### src/rtl/ones_count_ctrl.sv
// ones_count_ctrl: round-robin arbiter in front of one shared CHUNK-bit
// popcount slice. A granted W-bit word is counted over W/CHUNK cycles.
// The result comes back on ones/done_id with a one-cycle done pulse.
// Optional feature macro: EARLY_EXIT_EN. When it is defined, a word finishes
// as soon as the bits still waiting to be counted are all zero.
module ones_count_ctrl #(
  parameter int NREQ  = 4,
  parameter int W     = 16,
  parameter int CHUNK = 4
) (
  input  logic                      clk,
  input  logic                      rst,
  input  logic [NREQ-1:0]           req,
  input  logic [NREQ*W-1:0]         data,
  output logic [NREQ-1:0]           grant,
  output logic                      busy,
  output logic                      done,
  output logic [$clog2(NREQ)-1:0]   done_id,
  output logic [$clog2(W+1)-1:0]    ones
);

  localparam int IDW = $clog2(NREQ);
  localparam int OW  = $clog2(W+1);
  localparam int NCH = W / CHUNK;
  localparam int CIW = (NCH > 1) ? $clog2(NCH) : 1;

  typedef enum logic {IDLE, COUNT} state_t;

  state_t           state_reg, state_next;
  logic [W-1:0]     shift_reg, shift_next;
  logic [OW-1:0]    acc_reg, acc_next;
  logic [CIW-1:0]   cidx_reg, cidx_next;
  logic [IDW-1:0]   id_reg, id_next;
  logic [IDW-1:0]   last_reg, last_next;
  logic [NREQ-1:0]  grant_reg, grant_next;
  logic             busy_reg, busy_next;
  logic             done_reg, done_next;
  logic [OW-1:0]    ones_reg, ones_next;
  logic [IDW-1:0]   done_id_reg, done_id_next;

  // Arbitration signals.
  logic [NREQ-1:0]  rot_req;
  logic [IDW-1:0]   win_off;
  logic [IDW-1:0]   win;
  logic [NREQ-1:0]  win_onehot;
  logic             any_req;

  // Counting signals.
  logic [OW-1:0]    chunk_pc;
  logic [OW-1:0]    sum;
  logic             last_chunk;
  logic             finish;

  // Rotate the request vector so bit 0 is the requester after the last winner.
  // The one-hot grant is decoded from the winner index.
  for (genvar gi = 0; gi < NREQ; gi++) begin : g_rot
    logic [IDW-1:0] src;
    assign src            = last_reg + IDW'(gi + 1);
    assign rot_req[gi]    = req[src];
    assign win_onehot[gi] = (win == IDW'(gi));
  end

  // Lowest set bit of the rotated vector is the round-robin winner.
  always_comb begin
    win_off = '0;
    for (int i = NREQ - 1; i >= 0; i--) begin
      if (rot_req[i]) win_off = IDW'(i);
    end
  end

  assign win     = last_reg + IDW'(1) + win_off;
  assign any_req = |req;

  // Popcount of the chunk currently at the bottom of the shift register.
  always_comb begin
    chunk_pc = '0;
    for (int i = 0; i < CHUNK; i++) begin
      chunk_pc = chunk_pc + OW'(shift_reg[i]);
    end
  end

  // The sum is at most W, which fits in OW bits, so it cannot overflow.
  assign sum        = acc_reg + chunk_pc;
  assign last_chunk = (cidx_reg == CIW'(NCH - 1));

`ifdef EARLY_EXIT_EN
  // Finish early once nothing nonzero remains above the chunk being counted.
  assign finish = last_chunk | ((shift_reg >> CHUNK) == '0);
`else
  assign finish = last_chunk;
`endif

  // Next-state and output logic: IDLE arbitrates and captures, COUNT accumulates.
  always_comb begin
    state_next   = state_reg;
    shift_next   = shift_reg;
    acc_next     = acc_reg;
    cidx_next    = cidx_reg;
    id_next      = id_reg;
    last_next    = last_reg;
    grant_next   = '0;
    busy_next    = busy_reg;
    done_next    = 1'b0;
    ones_next    = ones_reg;
    done_id_next = done_id_reg;
    unique case (state_reg)
      IDLE: begin
        if (any_req) begin
          state_next = COUNT;
          shift_next = data[win*W +: W];
          acc_next   = '0;
          cidx_next  = '0;
          id_next    = win;
          last_next  = win;
          grant_next = win_onehot;
          busy_next  = 1'b1;
        end
      end
      COUNT: begin
        shift_next = shift_reg >> CHUNK;
        acc_next   = sum;
        cidx_next  = cidx_reg + CIW'(1);
        if (finish) begin
          ones_next    = sum;
          done_id_next = id_reg;
          done_next    = 1'b1;
          busy_next    = 1'b0;
          state_next   = IDLE;
        end
      end
      default: state_next = IDLE;
    endcase
  end

  // State register. Reset aborts any word in flight and rewinds the pointer
  // so that requester 0 has first priority.
  always_ff @(posedge clk) begin
    if (rst) begin
      state_reg   <= IDLE;
      shift_reg   <= '0;
      acc_reg     <= '0;
      cidx_reg    <= '0;
      id_reg      <= '0;
      last_reg    <= IDW'(NREQ - 1);
      grant_reg   <= '0;
      busy_reg    <= 1'b0;
      done_reg    <= 1'b0;
      ones_reg    <= '0;
      done_id_reg <= '0;
    end else begin
      state_reg   <= state_next;
      shift_reg   <= shift_next;
      acc_reg     <= acc_next;
      cidx_reg    <= cidx_next;
      id_reg      <= id_next;
      last_reg    <= last_next;
      grant_reg   <= grant_next;
      busy_reg    <= busy_next;
      done_reg    <= done_next;
      ones_reg    <= ones_next;
      done_id_reg <= done_id_next;
    end
  end

  assign grant   = grant_reg;
  assign busy    = busy_reg;
  assign done    = done_reg;
  assign done_id = done_id_reg;
  assign ones    = ones_reg;

endmodule
### config.mk
export PLATFORM = ihp-sg13g2
export DESIGN_NAME = ones_count_ctrl
export DESIGN_NICKNAME = d
export VERILOG_FILES = /design/src/rtl/ones_count_ctrl.sv
export SDC_FILE = /design/constraint.sdc
export NUM_CORES = 1
export LEC_CHECK = 0
export BUFFER_PORTS_ARGS = -buffer_cell sg13g2_buf_4
export CORE_ASPECT_RATIO = 1.75
export CORE_MARGIN = 20
export CORE_UTILIZATION = 50
export DETAILED_ROUTE_END_ITERATION = 8
export PLACE_DENSITY = 0.79
export SLEW_MARGIN = 20
export SYNTH_ARGS = -nofsm -noshare
export SYNTH_HDL_FRONTEND = slang
export SYNTH_SLANG_ARGS = --single-unit
### constraint.sdc
create_clock -name clk -period 1.07 [get_ports clk]
set_input_delay 0.107 -clock clk [delete_from_list [all_inputs] [get_ports clk]]
set_output_delay 0.107 -clock clk [all_outputs]
set_load 0.05 [all_outputs]
-- After elaboration in Yosys (flattened, before gate mapping)
Index checks and enable logic that the tools add are counted.
- add/subtract/negate cells: 9
- magnitude comparators: 4
- eq/ne operators: 6
- shift-type cells: 1
- muxes and demuxes: 25
- bitwise gates (word level): 2
- reduce and logical (&&, ||, !) cells: 7
- operators with widths (operator ; number):
    $shiftx A64 B7 Y16 ; 1
    $pmux W16 S2 ; 1
    $mux W16 ; 1
    $lt A2 B3 Y1 const B ; 4
    $mux W2 ; 5
    $pmux W5 S2 ; 1
    $mux W1 ; 9
    $bmux W1 S2 ; 4
    $eq A2 B2 Y1 const B ; 3
    $reduce_and A2 Y1 ; 3
    $add A5 B4 Y5 ; 1
    $mux W5 ; 1
    $add A2 B1 Y2 const B ; 2
    $add A2 B2 Y2 const B ; 2
    $add A3 B1 Y4 ; 1
    $pmux W1 S2 ; 2
    $pmux W2 S2 ; 1
    $reduce_or A4 Y1 ; 1
    $add A2 B1 Y3 ; 1
    $reduce_or A3 Y1 ; 1
    $add A1 B1 Y2 ; 1
    $add A2 B2 Y2 ; 1
    $eq A2 B1 Y1 const B ; 1
    $logic_not A2 Y1 ; 1
    other kinds (4) ; 5
- register bits: 41
- input port bits: 70
- output and inout port bits: 13
- word-level logic and storage cells: 65

-- Depth between registers and ports, before layout
Gate-level depths: netlist (run 1).
- depth in word-level cells: 10
- depth in mapped cells: 8
- depth with buffers taken out: 6

-- Least setup slack after synthesis (run 1)
Ideal clock, no wire load.
- path type: register -> register
- start point: register shift_reg[3]
- end point: register acc_reg[4]
- library setup time: 0.121 ns
- arrival time: 0.990 ns
- data required time: 0.949 ns
- path slack: -0.042 ns
- stages on the path, launching flop included: 7
- clock period less this slack: 1.112 ns
- path through: dfrbpq_1 -> nand3_1 -> a221oi_1 -> a21o_2 -> nand3_1 -> mux2_1 -> a21oi_2
- word-level cells in the longest chain between the ends: 3
- RTL lines (what ; line ; source):
    from (decl) ; 30 ; logic [W-1:0] shift_reg, shift_next;
    from (signal assigned) ; 152 ; shift_reg <= shift_next;
    $add A3 B1 Y4 ; 78 ; chunk_pc = chunk_pc + OW'(shift_reg[i]);
    $add A5 B4 Y5 ; 83 ; assign sum = acc_reg + chunk_pc;
    $pmux W5 S2 ; 106 ; unique case (state_reg)
    to (signal assigned) ; 153 ; acc_reg <= acc_next;
    to (decl) ; 31 ; logic [OW-1:0] acc_reg, acc_next;
Every way passes these cells.
A chain may end at the register's enable or synchronous reset.

-- Final worst setup path (run 1)
- start point: register shift_reg[2]
- end point: register acc_reg[4]
- word-level cells in the longest chain between the ends: 4
- RTL lines (what ; line):
    $add A2 B1 Y3 ; 78
    $add A3 B1 Y4 ; 78
    $add A5 B4 Y5 ; 83
    $pmux W5 S2 ; 106
Every way passes these cells.

==> results of run 1 <==
## metrics by stage
stage / hold WS, ns / worst slack (ns)
finish: 0.0492 / -0.172
detailed placement: 0.283 / -0.206
global placement: 0.283 / -0.157
global route: 0.0259 / -0.240
CTS: 0.0305 / -0.121
floorplan: 0.239 / -0.0170
## power breakdown
group / switching [uW] / internal [uW] / total (uW)
combinational: 451 / 512 / 962
sequential: 48.4 / 2190 / 2240
clock: 378 / 329 / 707
## repair_timing
| item | in CTS | in global routing |
|---|---|---|
| pin swaps | 49 | 25 |
| gates resized for setup | 25 | 25 |
| setup buffers | 11 | 7 |
| endpoints found under the setup margin | 29 | 34 |
| cloned | 0 | 0 |
## final timing paths
check	start	end	slack, ns	depth (start not counted)
worst max register to register	shift_reg[2]$_SDFFE_PP0P_	acc_reg[4]$_SDFFE_PP0P_	-0.17	7
worst max-delay path	shift_reg[2]$_SDFFE_PP0P_	acc_reg[4]$_SDFFE_PP0P_	-0.17	7
worst min-delay path	rst	ones[2]$_SDFFE_PP0P_	0.05	2
worst min register to register	ones[0]$_SDFFE_PP0P_	ones[0]$_SDFFE_PP0P_	0.30	2
## routing by layer
| layer | global-route usage (%) | share of wire, % | wire length [um] |
|---|---|---|---|
| Metal5 | 0 | 0.028 | 4 |
| Metal2 | 26.8 | 57 | 8110 |
| Metal3 | 11.9 | 36 | 5080 |
| Metal4 | 0.160 | 6.6 | 925 |
## cells in the final DEF, fill, tap and decap left out, types with 23 or more instances in the layout
cell type	synthesis	final
a21oi_1	31	26
inv_1	22	29
buf_1	7	66
dfrbpq_1	41	35
o21ai_1	30	30
a22oi_1	24	24
buf_4	5	96
nor2_1	25	23
tiehi	1	41
nand2_1	43	33
## logic make-up after synthesis
logic type / after synthesis / synth area share (%)
compound gates: 104 / 20.1
xor+xnor: 6 / 1.65
buf+inv: 46 / 8.14
flops: 41 / 38.0
mux: 2 / 0.687
other cells: 1 / 0.137
simple gates: 186 / 31.2
## final cells by class
cell class                 count  area, sq um
sequential                    41         2020
clock buffer                   9          131
multi-input combinational    298         2940
fill                         466         2380
clock inverter                 7         38.1
timing repair buffer         187         2300
tie                           41          298
inverter                      22          120
## critical path, cell delays in order, from the launching register on
cell	delay [ns]
dfrbpq_2	0.21
buf_8	0.08
a21o_1	0.11
a21oi_1	0.09
nor3_1	0.19
nand3_1	0.19
mux2_1	0.17
a21oi_2	0.06
==> summary.md, run 1 <==
| Metric | Value |
|---|---|
| Result of the run | complete, but fails checks |
| Violations in the final reports | setup timing |
| Setup Total Neg Slack | -2.73 ns |
| Worst IR drop on VDD | 5.69 mV |
| Final Critical Period | about 1.2 ns |
| Pins over their fanout limit | 0 |
| Post-synth top area share | about two fifths |
| Detailed-route DRC error count | 0 |
| Post-synth top area cell | dfrbpq_1 |
| Number of buffers created by CTS | 9 |
| Static leakage | 0.207 uW |
| Number of flip-flops under the largest register name | 16 |
| Prevailing post-synth register cell | dfrbpq_1 |
| Number of antenna cells inserted | 0 |
| CTS root buf | buf_4 |
| Number of rows in the core area | 35 |
| Clock transition at path regs | roughly 0.050 ns |
| Number of buffers on the longest clock path | 2 |
| Top achievable clock speed | 805 MHz |
| Skew final | around 0.0051 ns |
| Antenna violations before repair | 0 |
| Most frequent cells after synthesis | nand2_1 (43), dfrbpq_1 (41), a21oi_1 (31), o21ai_1 (30), nor2_1 (25) |
| Core region area | 10200 sq um |
| Max_cap viols | 0 |
| Total vias in the final route | approximately 3500 |
| Power density of the placed cells | 498 nW/um^2 |
| Endpoint class of the critical path | flop |
| Sequential cell area fraction in the yosys report | 38.0% |
| RSZ-0062 raised after global routing | true |
| Tightest Pin Transition | 0.272 ns |
| Number of global-route vias before repair | approximately 3300 |
| Vias per cell | ~5.8 |
| Overall die area | 20700 sq um |
| Detailed-routing iteration count for the pre-antenna-repair pass | 4 |
| Drt initial violations | slightly above 200 |
| Final Non-Filler Cells | 605 |
| Flops & latches, synth | 41 |
| Count of synthesis-stage warnings from yosys | 1 |
| Min setup slack post-route | -0.172 ns |
| Kind of path behind the tightest hold check | in2reg |
| Synthesized instance count | between 300 and 400 |
| Standard cell area after detailed placement | approximately 7300 sq um |
| Unique masters post-synth | 38 |
| Most frequently used cell type in the post-synthesis netlist | nand2_1 |
| Critical path start-end classification | reg2reg |
| Synth top area cells | dfrbpq_1 (38%), nand2_1 (5.9%), a21oi_1 (5.3%) |
| Vertical die dimension | ~180 um |
| CP max FO | 6 |
| Placed wire-length estimate | 11100 um |
| Hold Vio Cnt, Final | 0 |
| Summed area of non-filler cells in the final layout | 7850 sq um |
| Type of element launching the critical path | flop |
| IO Pins | 83 |
| Sink Count | 41 |
| Share of post-route cells with drive strength above 1 | 27.9% |
| Largest net degree at the start of global routing | 9 |
| Overflow left after global routing | 0 |
| Mean cell area of the mapped netlist | 13.7 sq um |
| Die width | 118 um |
| Final Cycle Share | 116% |
| Final estimated routing congestion in global placement | 0.576 |
| Final net count | 670 |
| Area growth, synth to finish | 48.5% |
| Worst-Skew Late Latency | 0.23 ns |
| Max-slew headroom at the worst pin | around 90% |
| Total power consumption of the routed design | around 3900 uW |
| IO Port Bufs | a little over 80 |
| Required time at the endpoint of the critical path | 1.18 ns |
| Remaining antenna violation count | 0 |
| Clock tree from TritonCTS | done |
| Count of inserted tapcells | 0 |
| WL per Instance | 23.3 um |
| Netlist area before placement | 5280 sq um |
| Arrival time of data at the critical path endpoint | 1.35 ns |
| Number of levels the H-tree was split into | 3 |
| All-layer global routing usage | 9.22% |
| Post-cts hold buffer count | 0 |
| WL final | 14100 um |
| Effective utilization at floorplan | around half |
| First-pass GRT wire length | roughly 21000 um |
| Final max-slew violation count | 0 |
| DP Cell Count | 572 |
| Utilization after layout | 76.8% |
| Final setup viols | 25 |
No activity file was read; power rests on OpenSTA's default activity.
==> inputs of run 2 (changes only) <==
- CORE_UTILIZATION: 50 -> 30
- PLACE_DENSITY: 0.79 -> not set
==> run 2 against run 1 <==
  * The flow still finishes with violations (setup timing)
  * Wire length grew 3.2%
  * Non-clock buffer count up 7
  * Register-to-register slack better by 0.02 ns
  * Highest routed layer unchanged
  * Clock power rose by 53%
==> summary.md, run 2 (synthesis gave the netlist of run 1 again) <==
| Metric | Value |
|---|---|
| Final estimated routing congestion in global placement | 0.575 |
| Max-slew headroom at the worst pin | around nine tenths |
| Power density of the placed cells | 534 nW/um^2 |
| Drt initial violations | 185 |
| IO Port Bufs | 82 |
| Vertical die dimension | 216 um |
| Worst hold start | rst |
| Kind of path behind the tightest hold check | in2reg |
| Area growth, synth to finish | 52.9% |
| Tightest Pin Transition | 0.207 ns |
| Cell at the slowest stage of the critical path | dfrbpq_2 |
| Largest net degree at the start of global routing | 9 |
| Number of rows in the core area | 45 |
| WL per Instance | ~24 um |
| Final setup viols | 24 |
| Start of the worst register-to-register path | last_reg[1]$_SDFFE_PP1P_ |
| CTS root buf | buf_8 |
| Static leakage | 0.613 uW |
| Placed wire-length estimate | about 12000 um |
| Number of cells on the worst hold path | 2 |
| Worst-case reg-to-reg path depth | 10 |
| Vias per cell | 5.52 |
| Final net count | 677 |
| Number of global-route vias before repair | 3376 |
| Register-to-register setup slack | -0.16 ns |
| Remaining antenna violation count | 0 |
| Number of antenna cells inserted | 0 |
| Total power consumption of the routed design | 4320 uW |
| Result of the run | complete, but fails checks |
| Antenna violations before repair | 0 |
| Commonest cells after routing, fill and taps aside | buf_4 (84), buf_1 (67), tiehi (41) |
| All-layer global routing usage | ~6.5% |
| Clock tree from TritonCTS | done |
| Die width | around 140 um |
| Share of post-route cells with drive strength above 1 | 28.8% |
| Critical path cell sequence | buf_8 > nor2_1 > o21ai_1 > nand3_1 > buf_8 > buf_8 > buf_4 > a22oi_1 > nand4_1 > a21o_1 |
| Number of buffers on the longest clock path | 2 |
| Total vias in the final route | 3380 |
| Max_cap viols | 0 |
| Min setup slack post-route | -0.156 ns |
| Overflow left after global routing | 0 |
| Setup Total Neg Slack | -2.72 ns |
| Number of levels the H-tree was split into | 3 |
| Endpoint class of the critical path | flop |
| Core region area | 17000 sq um |
| Worst IR drop on VDD | ~4.6 mV |
| Final Cycle Share | 115% |
| Pins over their fanout limit | 0 |
| Hold Vio Cnt, Final | 0 |
| Worst-Skew Late Latency | about 0.17 ns |
| RSZ-0062 raised after global routing | true |
| Final max-slew violation count | 0 |
| Arrival time of data at the critical path endpoint | between 1 and 1.5 ns |
| Clock transition at path regs | about 0.030 ns |
| Skew final | 0.00294 ns |
| Capturing point of the worst reg2reg path | shift_reg[0]$_SDFFE_PP0P_ |
| Type of element launching the critical path | flop |
| Sink Count | 41 |
| Top achievable clock speed | 816 MHz |
| Effective utilization at floorplan | 31.1% |
| Final Critical Period | 1.23 ns |
| CP max FO | 7 |
| Count of inserted tapcells | 0 |
| Maximum single-stage delay on the critical path | 0.22 ns |
| Fill cell instance count of the final layout | around 1000 |
| Cell mode on critical path | buf_8 |
| Violations in the final reports | setup timing |
| Most common cell after layout, fill and taps aside | buf_4 |
| Detailed-routing iteration count for the pre-antenna-repair pass | 4 |
| Worst Hold Margin | 0.0961 ns |
| First-pass GRT wire length | 21900 um |
| WL final | 14600 um |
| Critical path start-end classification | reg2reg |
| Number of flip-flops under the largest register name | 16 |
| Number of buffers created by CTS | 9 |
| Endpoint, Worst Hold | acc_reg[0]$_SDFFE_PP0P_ |
| Required time at the endpoint of the critical path | between 1 and 1.5 ns |
| IO Pins | 83 |
| Detailed-route DRC error count | 0 |
| Overall die area | 30200 sq um |
==> run 2: changes by cell type in the layout (fill, tap and decap cells not counted) <==
cell     previous run  this run
buf_8              17        33
buf_4              96        84
buf_2              17        19
buf_1              66        67
nand2_1            33        32
nand2_2            11        12
nor2_1             23        22
nor2_2              2         3
nor3_1             18        19
nor3_2              2         1
==> run 2: worst max-delay path: cells and delay by family (launching register included) <==
family          cells  cell delay (ns)
simple gates        3             0.29
buf+inv             4             0.35
flops               1             0.22
compound gates      3             0.25
==> run 2: per-stage QoR <==
step / area [sq um] / setup WS, ns / util, % / std cells
6_report: 8080 / -0.156 / 47.6 / 612
5_1_grt: 8080 / -0.231 / 47.6 / 612
4_1_cts: 7870 / -0.130 / 46.4 / 607
3_5_place_dp: 7380 / -0.165 / 43.5 / 580
3_3_place_gp: 7380 / -0.186 / 43.5 / 580
2_1_floorplan: 5590 / -0.0170 / - / 426
==> run 2: timing repair <==
item | CTS | global route
setup buffers | 12 | 7
pin swaps | 47 | 47
gates resized for setup | 27 | 31
setup endpoints to repair | 26 | 28
hold buffers | 0 | 0
==> run 2: worst max-delay path by stage <==
stage	startpoint	end	cells after the start
after CTS	shift_reg[3]$_SDFFE_PP0P_	ones[4]$_SDFFE_PP0P_	6
after global routing	shift_reg[3]$_SDFFE_PP0P_	ones[4]$_SDFFE_PP0P_	6
after global placement	req[2]	shift_reg[2]$_SDFFE_PP0P_	10
after floorplan	shift_reg[2]$_SDFFE_PP0P_	acc_reg[4]$_SDFFE_PP0P_	6
final	last_reg[1]$_SDFFE_PP1P_	shift_reg[0]$_SDFFE_PP0P_	10
after detailed placement	req[2]	shift_reg[2]$_SDFFE_PP0P_	10
==> run 2: routing by layer <==
| layer | vias up | GRT usage, % | routed length [um] |
|---|---|---|---|
| Metal1 | 1781 | - | - |
| Metal3 | 110 | 8.48 | 5330 |
| Metal5 | - | 0 | 28 |
| Metal4 | 4 | 0.250 | 521 |
| Metal2 | 1485 | 18.6 | 8680 |
==> run 2: area by class of cell <==
class	count	area (sq um)	area share, %
multi-input combinational	298	2940	36.5
timing repair buffer	194	2440	30.3
sequential	41	2020	25.0
tie	41	298	3.68
clock buffer	9	212	2.63
inverter	22	120	1.48
clock inverter	7	38.1	0.472
==> run 2: where the power goes <==
part	total (uW)	switching, uW	internal, uW
sequential	2250	47.0	2200
combinational	987	452	535
clock	1080	444	638
==> inputs of run 3 (changes only) <==
- clock period: 1.07 -> 1.1 ns (I/O delays scaled with it)
==> run 3 against run 2 <==
  * The flow still finishes with violations (setup timing)
  * Die area is the same
  * Maximum frequency up 0.50%
  * Clock power hardly changed
  * Design area shrank 3.8%
  * Utilization is 1.8 points lower
  * Final cell count down 2.5%
  * Power is 4.8% lower
  * Flip-flop and latch count stayed put
  * First-iteration DRC count is 25% higher
  * Sequential power shrank 3%
  * Wire length decreased by 1.6%
  * Critical endpoint is now shift_reg[5]$_SDFFE_PP0P_
  * Highest routed layer unchanged
==> summary.md, run 3 (synthesis gave the netlist of run 1 again) <==
| Metric | Value |
|---|---|
| Result of the run | complete, but fails checks |
| Violations in the final reports | setup timing |
| First-pass GRT wire length | 21800 um |
| Min setup slack post-route | -0.120 ns |
| Total power consumption of the routed design | approximately 4100 uW |
| Kind of path behind the tightest hold check | in2reg |
| Antenna violations before repair | 0 |
| Detailed-route DRC error count | 0 |
| Cell internal pwr | about 3200 uW |
| Detailed-routing iteration count for the pre-antenna-repair pass | 5 |
| Clock tree from TritonCTS | done |
| Share of post-route cells with drive strength above 1 | between 20 and 30% |
| Required time at the endpoint of the critical path | about 1.2 ns |
| Final Non-Filler Cells | 597 |
| Remaining antenna violation count | 0 |
| Max_cap viols | 0 |
| Pins over their fanout limit | 0 |
| Commonest cells after routing, fill and taps aside | buf_4 (89), buf_1 (54), tiehi (41) |
| Critical path cell sequence | buf_2 > nand3_1 > o21ai_1 > buf_4 > buf_1 > a22oi_1 > nand4_1 > a21o_1 |
| Cell family contributing the most delay on the critical path | buffers and inverters |
| Effective utilization at floorplan | 31.1% |
| Placed wire-length estimate | about 12000 um |
| Final setup viols | 23 |
| CTS root buf | buf_8 |
| Top achievable clock speed | 820 MHz |
| Number of global-route vias before repair | 3294 |
| Die width | 140 um |
| Power density of the placed cells | 529 nW/um^2 |
| All-layer global routing usage | approximately 6.5% |
| Vertical die dimension | 216 um |
| Area growth, synth to finish | 47.1% |
| Footprint of the flip-flops and latches | around 2000 sq um |
| Summed area of non-filler cells in the final layout | 7770 sq um |
| Part of the power in combinational logic | 21.3% |
| Final max-slew violation count | 0 |
| Standard cell area after detailed placement | 7230 sq um |
| Sw Share | a little over a fifth |
| Crit path buf inv count | 3 |
| IO Pins | 83 |
| Vias per cell | 5.65 |
| Type of element launching the critical path | flop |
| RSZ-0062 raised after global routing | true |
| Max-slew headroom at the worst pin | between 90% and 100% |
| Arrival time of data at the critical path endpoint | 1.28 ns |
| Core region area | 17000 sq um |
| Clock transition at path regs | 0.03 ns |
| Power spent charging and discharging nets | 888 uW |
| Most common cell after layout, fill and taps aside | buf_4 |
| Final Cycle Share | 111% |
| Endpoint class of the critical path | flop |
| Hold Vio Cnt, Final | 0 |
| Sink Count | 41 |
| Number of buffers created by CTS | 9 |
| Total vias in the final route | roughly 3400 |
| Maximum single-stage delay on the critical path | around 0.21 ns |
| Multi-input combinational cell area | 2920 sq um |
| Critical path start-end classification | reg2reg |
| Skew final | between 0.003 and 0.004 ns |
| Tightest Pin Transition | ~0.25 ns |
| Count of inserted tapcells | 0 |
| Drt initial violations | around 230 |
| Fill cell instance count of the final layout | about 1100 |
| CP max FO | 8 |
| Largest net degree at the start of global routing | 9 |
| DP Cell Count | 565 |
| Worst IR drop on VDD | 3.95 mV |
| Static leakage | 0.621 uW |
| Overall die area | 30200 sq um |
| Number of buffers on the longest clock path | 2 |
| Cell at the slowest stage of the critical path | dfrbpq_2 |
| Number of levels the H-tree was split into | 3 |
| Worst-Skew Late Latency | 0.17 ns |
| WL final | roughly 14000 um |
| IO Port Bufs | 82 |
| Overflow left after global routing | 0 |
| Final Critical Period | 1.22 ns |
| Part of the power in registers | between 50% and 60% |
| Final net count | ~660 |
| Number of antenna cells inserted | 0 |
| Final estimated routing congestion in global placement | 0.572 |
| WL per Instance | 24.0 um |
| Portion of total power attributed to the clock network | 25.5% |
| Number of rows in the core area | 45 |
| Number of flip-flops under the largest register name | 16 |
run 3: timing repair:
item / 4_1_cts / 5_1_grt
cloned: 0 / 0
gates resized for setup: 21 / 16
endpoints found under the setup margin: 24 / 24
pin swaps: 32 / 30
hold buffers: 0 / 0
setup buffers: 11 / 7
run 3: cell type report:
class | instances | share of cell area, %
clock buffer | 9 | 2.73
clock inverter | 7 | 0.490
inverter | 22 | 1.54
multi-input combinational | 298 | 37.5
tie | 41 | 3.83
sequential | 41 | 26.0
timing repair buffer | 179 | 27.9
run 3: worst paths after layout:
| check | start | cells past startpoint | end | slack, ns |
|---|---|---|---|---|
| max | last_reg[0]$_SDFFE_PP1P_ | 8 | shift_reg[5]$_SDFFE_PP0P_ | -0.12 |
| max reg2reg | last_reg[0]$_SDFFE_PP1P_ | 8 | shift_reg[5]$_SDFFE_PP0P_ | -0.12 |
| min reg2reg | done_id[1]$_SDFFE_PP0P_ | 2 | done_id[1]$_SDFFE_PP0P_ | 0.30 |
| min | rst | 2 | acc_reg[2]$_SDFFE_PP0P_ | 0.10 |
run 3: per-stage QoR:
stage / setup TNS (ns) / util (%) / worst slack (ns) / hold WS (ns)
finish: -1.83 / 45.8 / -0.120 / 0.103
global route: -3.62 / 45.8 / -0.201 / 0.0921
CTS: -1.32 / 45.0 / -0.100 / 0.0979
detailed placement: -2.86 / 42.6 / -0.179 / 0.288
global placement: -2.22 / 42.6 / -0.173 / 0.280
floorplan: 0 / - / 0.0130 / 0.242
run 3: metal layers:
| layer | GRT usage, % | wire [um] | vias to the layer above |
|---|---|---|---|
| Metal1 | - | - | 1750 |
| Metal4 | 0 | 690 | 2 |
| Metal3 | 8.62 | 5260 | 138 |
| Metal2 | 18.7 | 8370 | 1482 |
| Metal5 | 0 | 22 | - |
run 3: power by group through the flow:
| stage | Clock [uW] | Combinational, uW | Sequential, uW |
|---|---|---|---|
| 3_5_place_dp | 0 | 790 | 2200 |
| 4_1_cts | 1070 | 835 | 2190 |
| 3_3_place_gp | 0 | 780 | 2200 |
| 2_1_floorplan | 0 | 415 | 2210 |
| 6_report | 1050 | 873 | 2190 |
| 5_1_grt | 1130 | 952 | 2190 |
run 3: worst register-to-register path: cells and delay by family, from the launching register on:
kind / cells / stage delay [ns]
simple gates: 2 / 0.15
buf+inv: 3 / 0.38
flops: 1 / 0.21
compound gates: 3 / 0.37
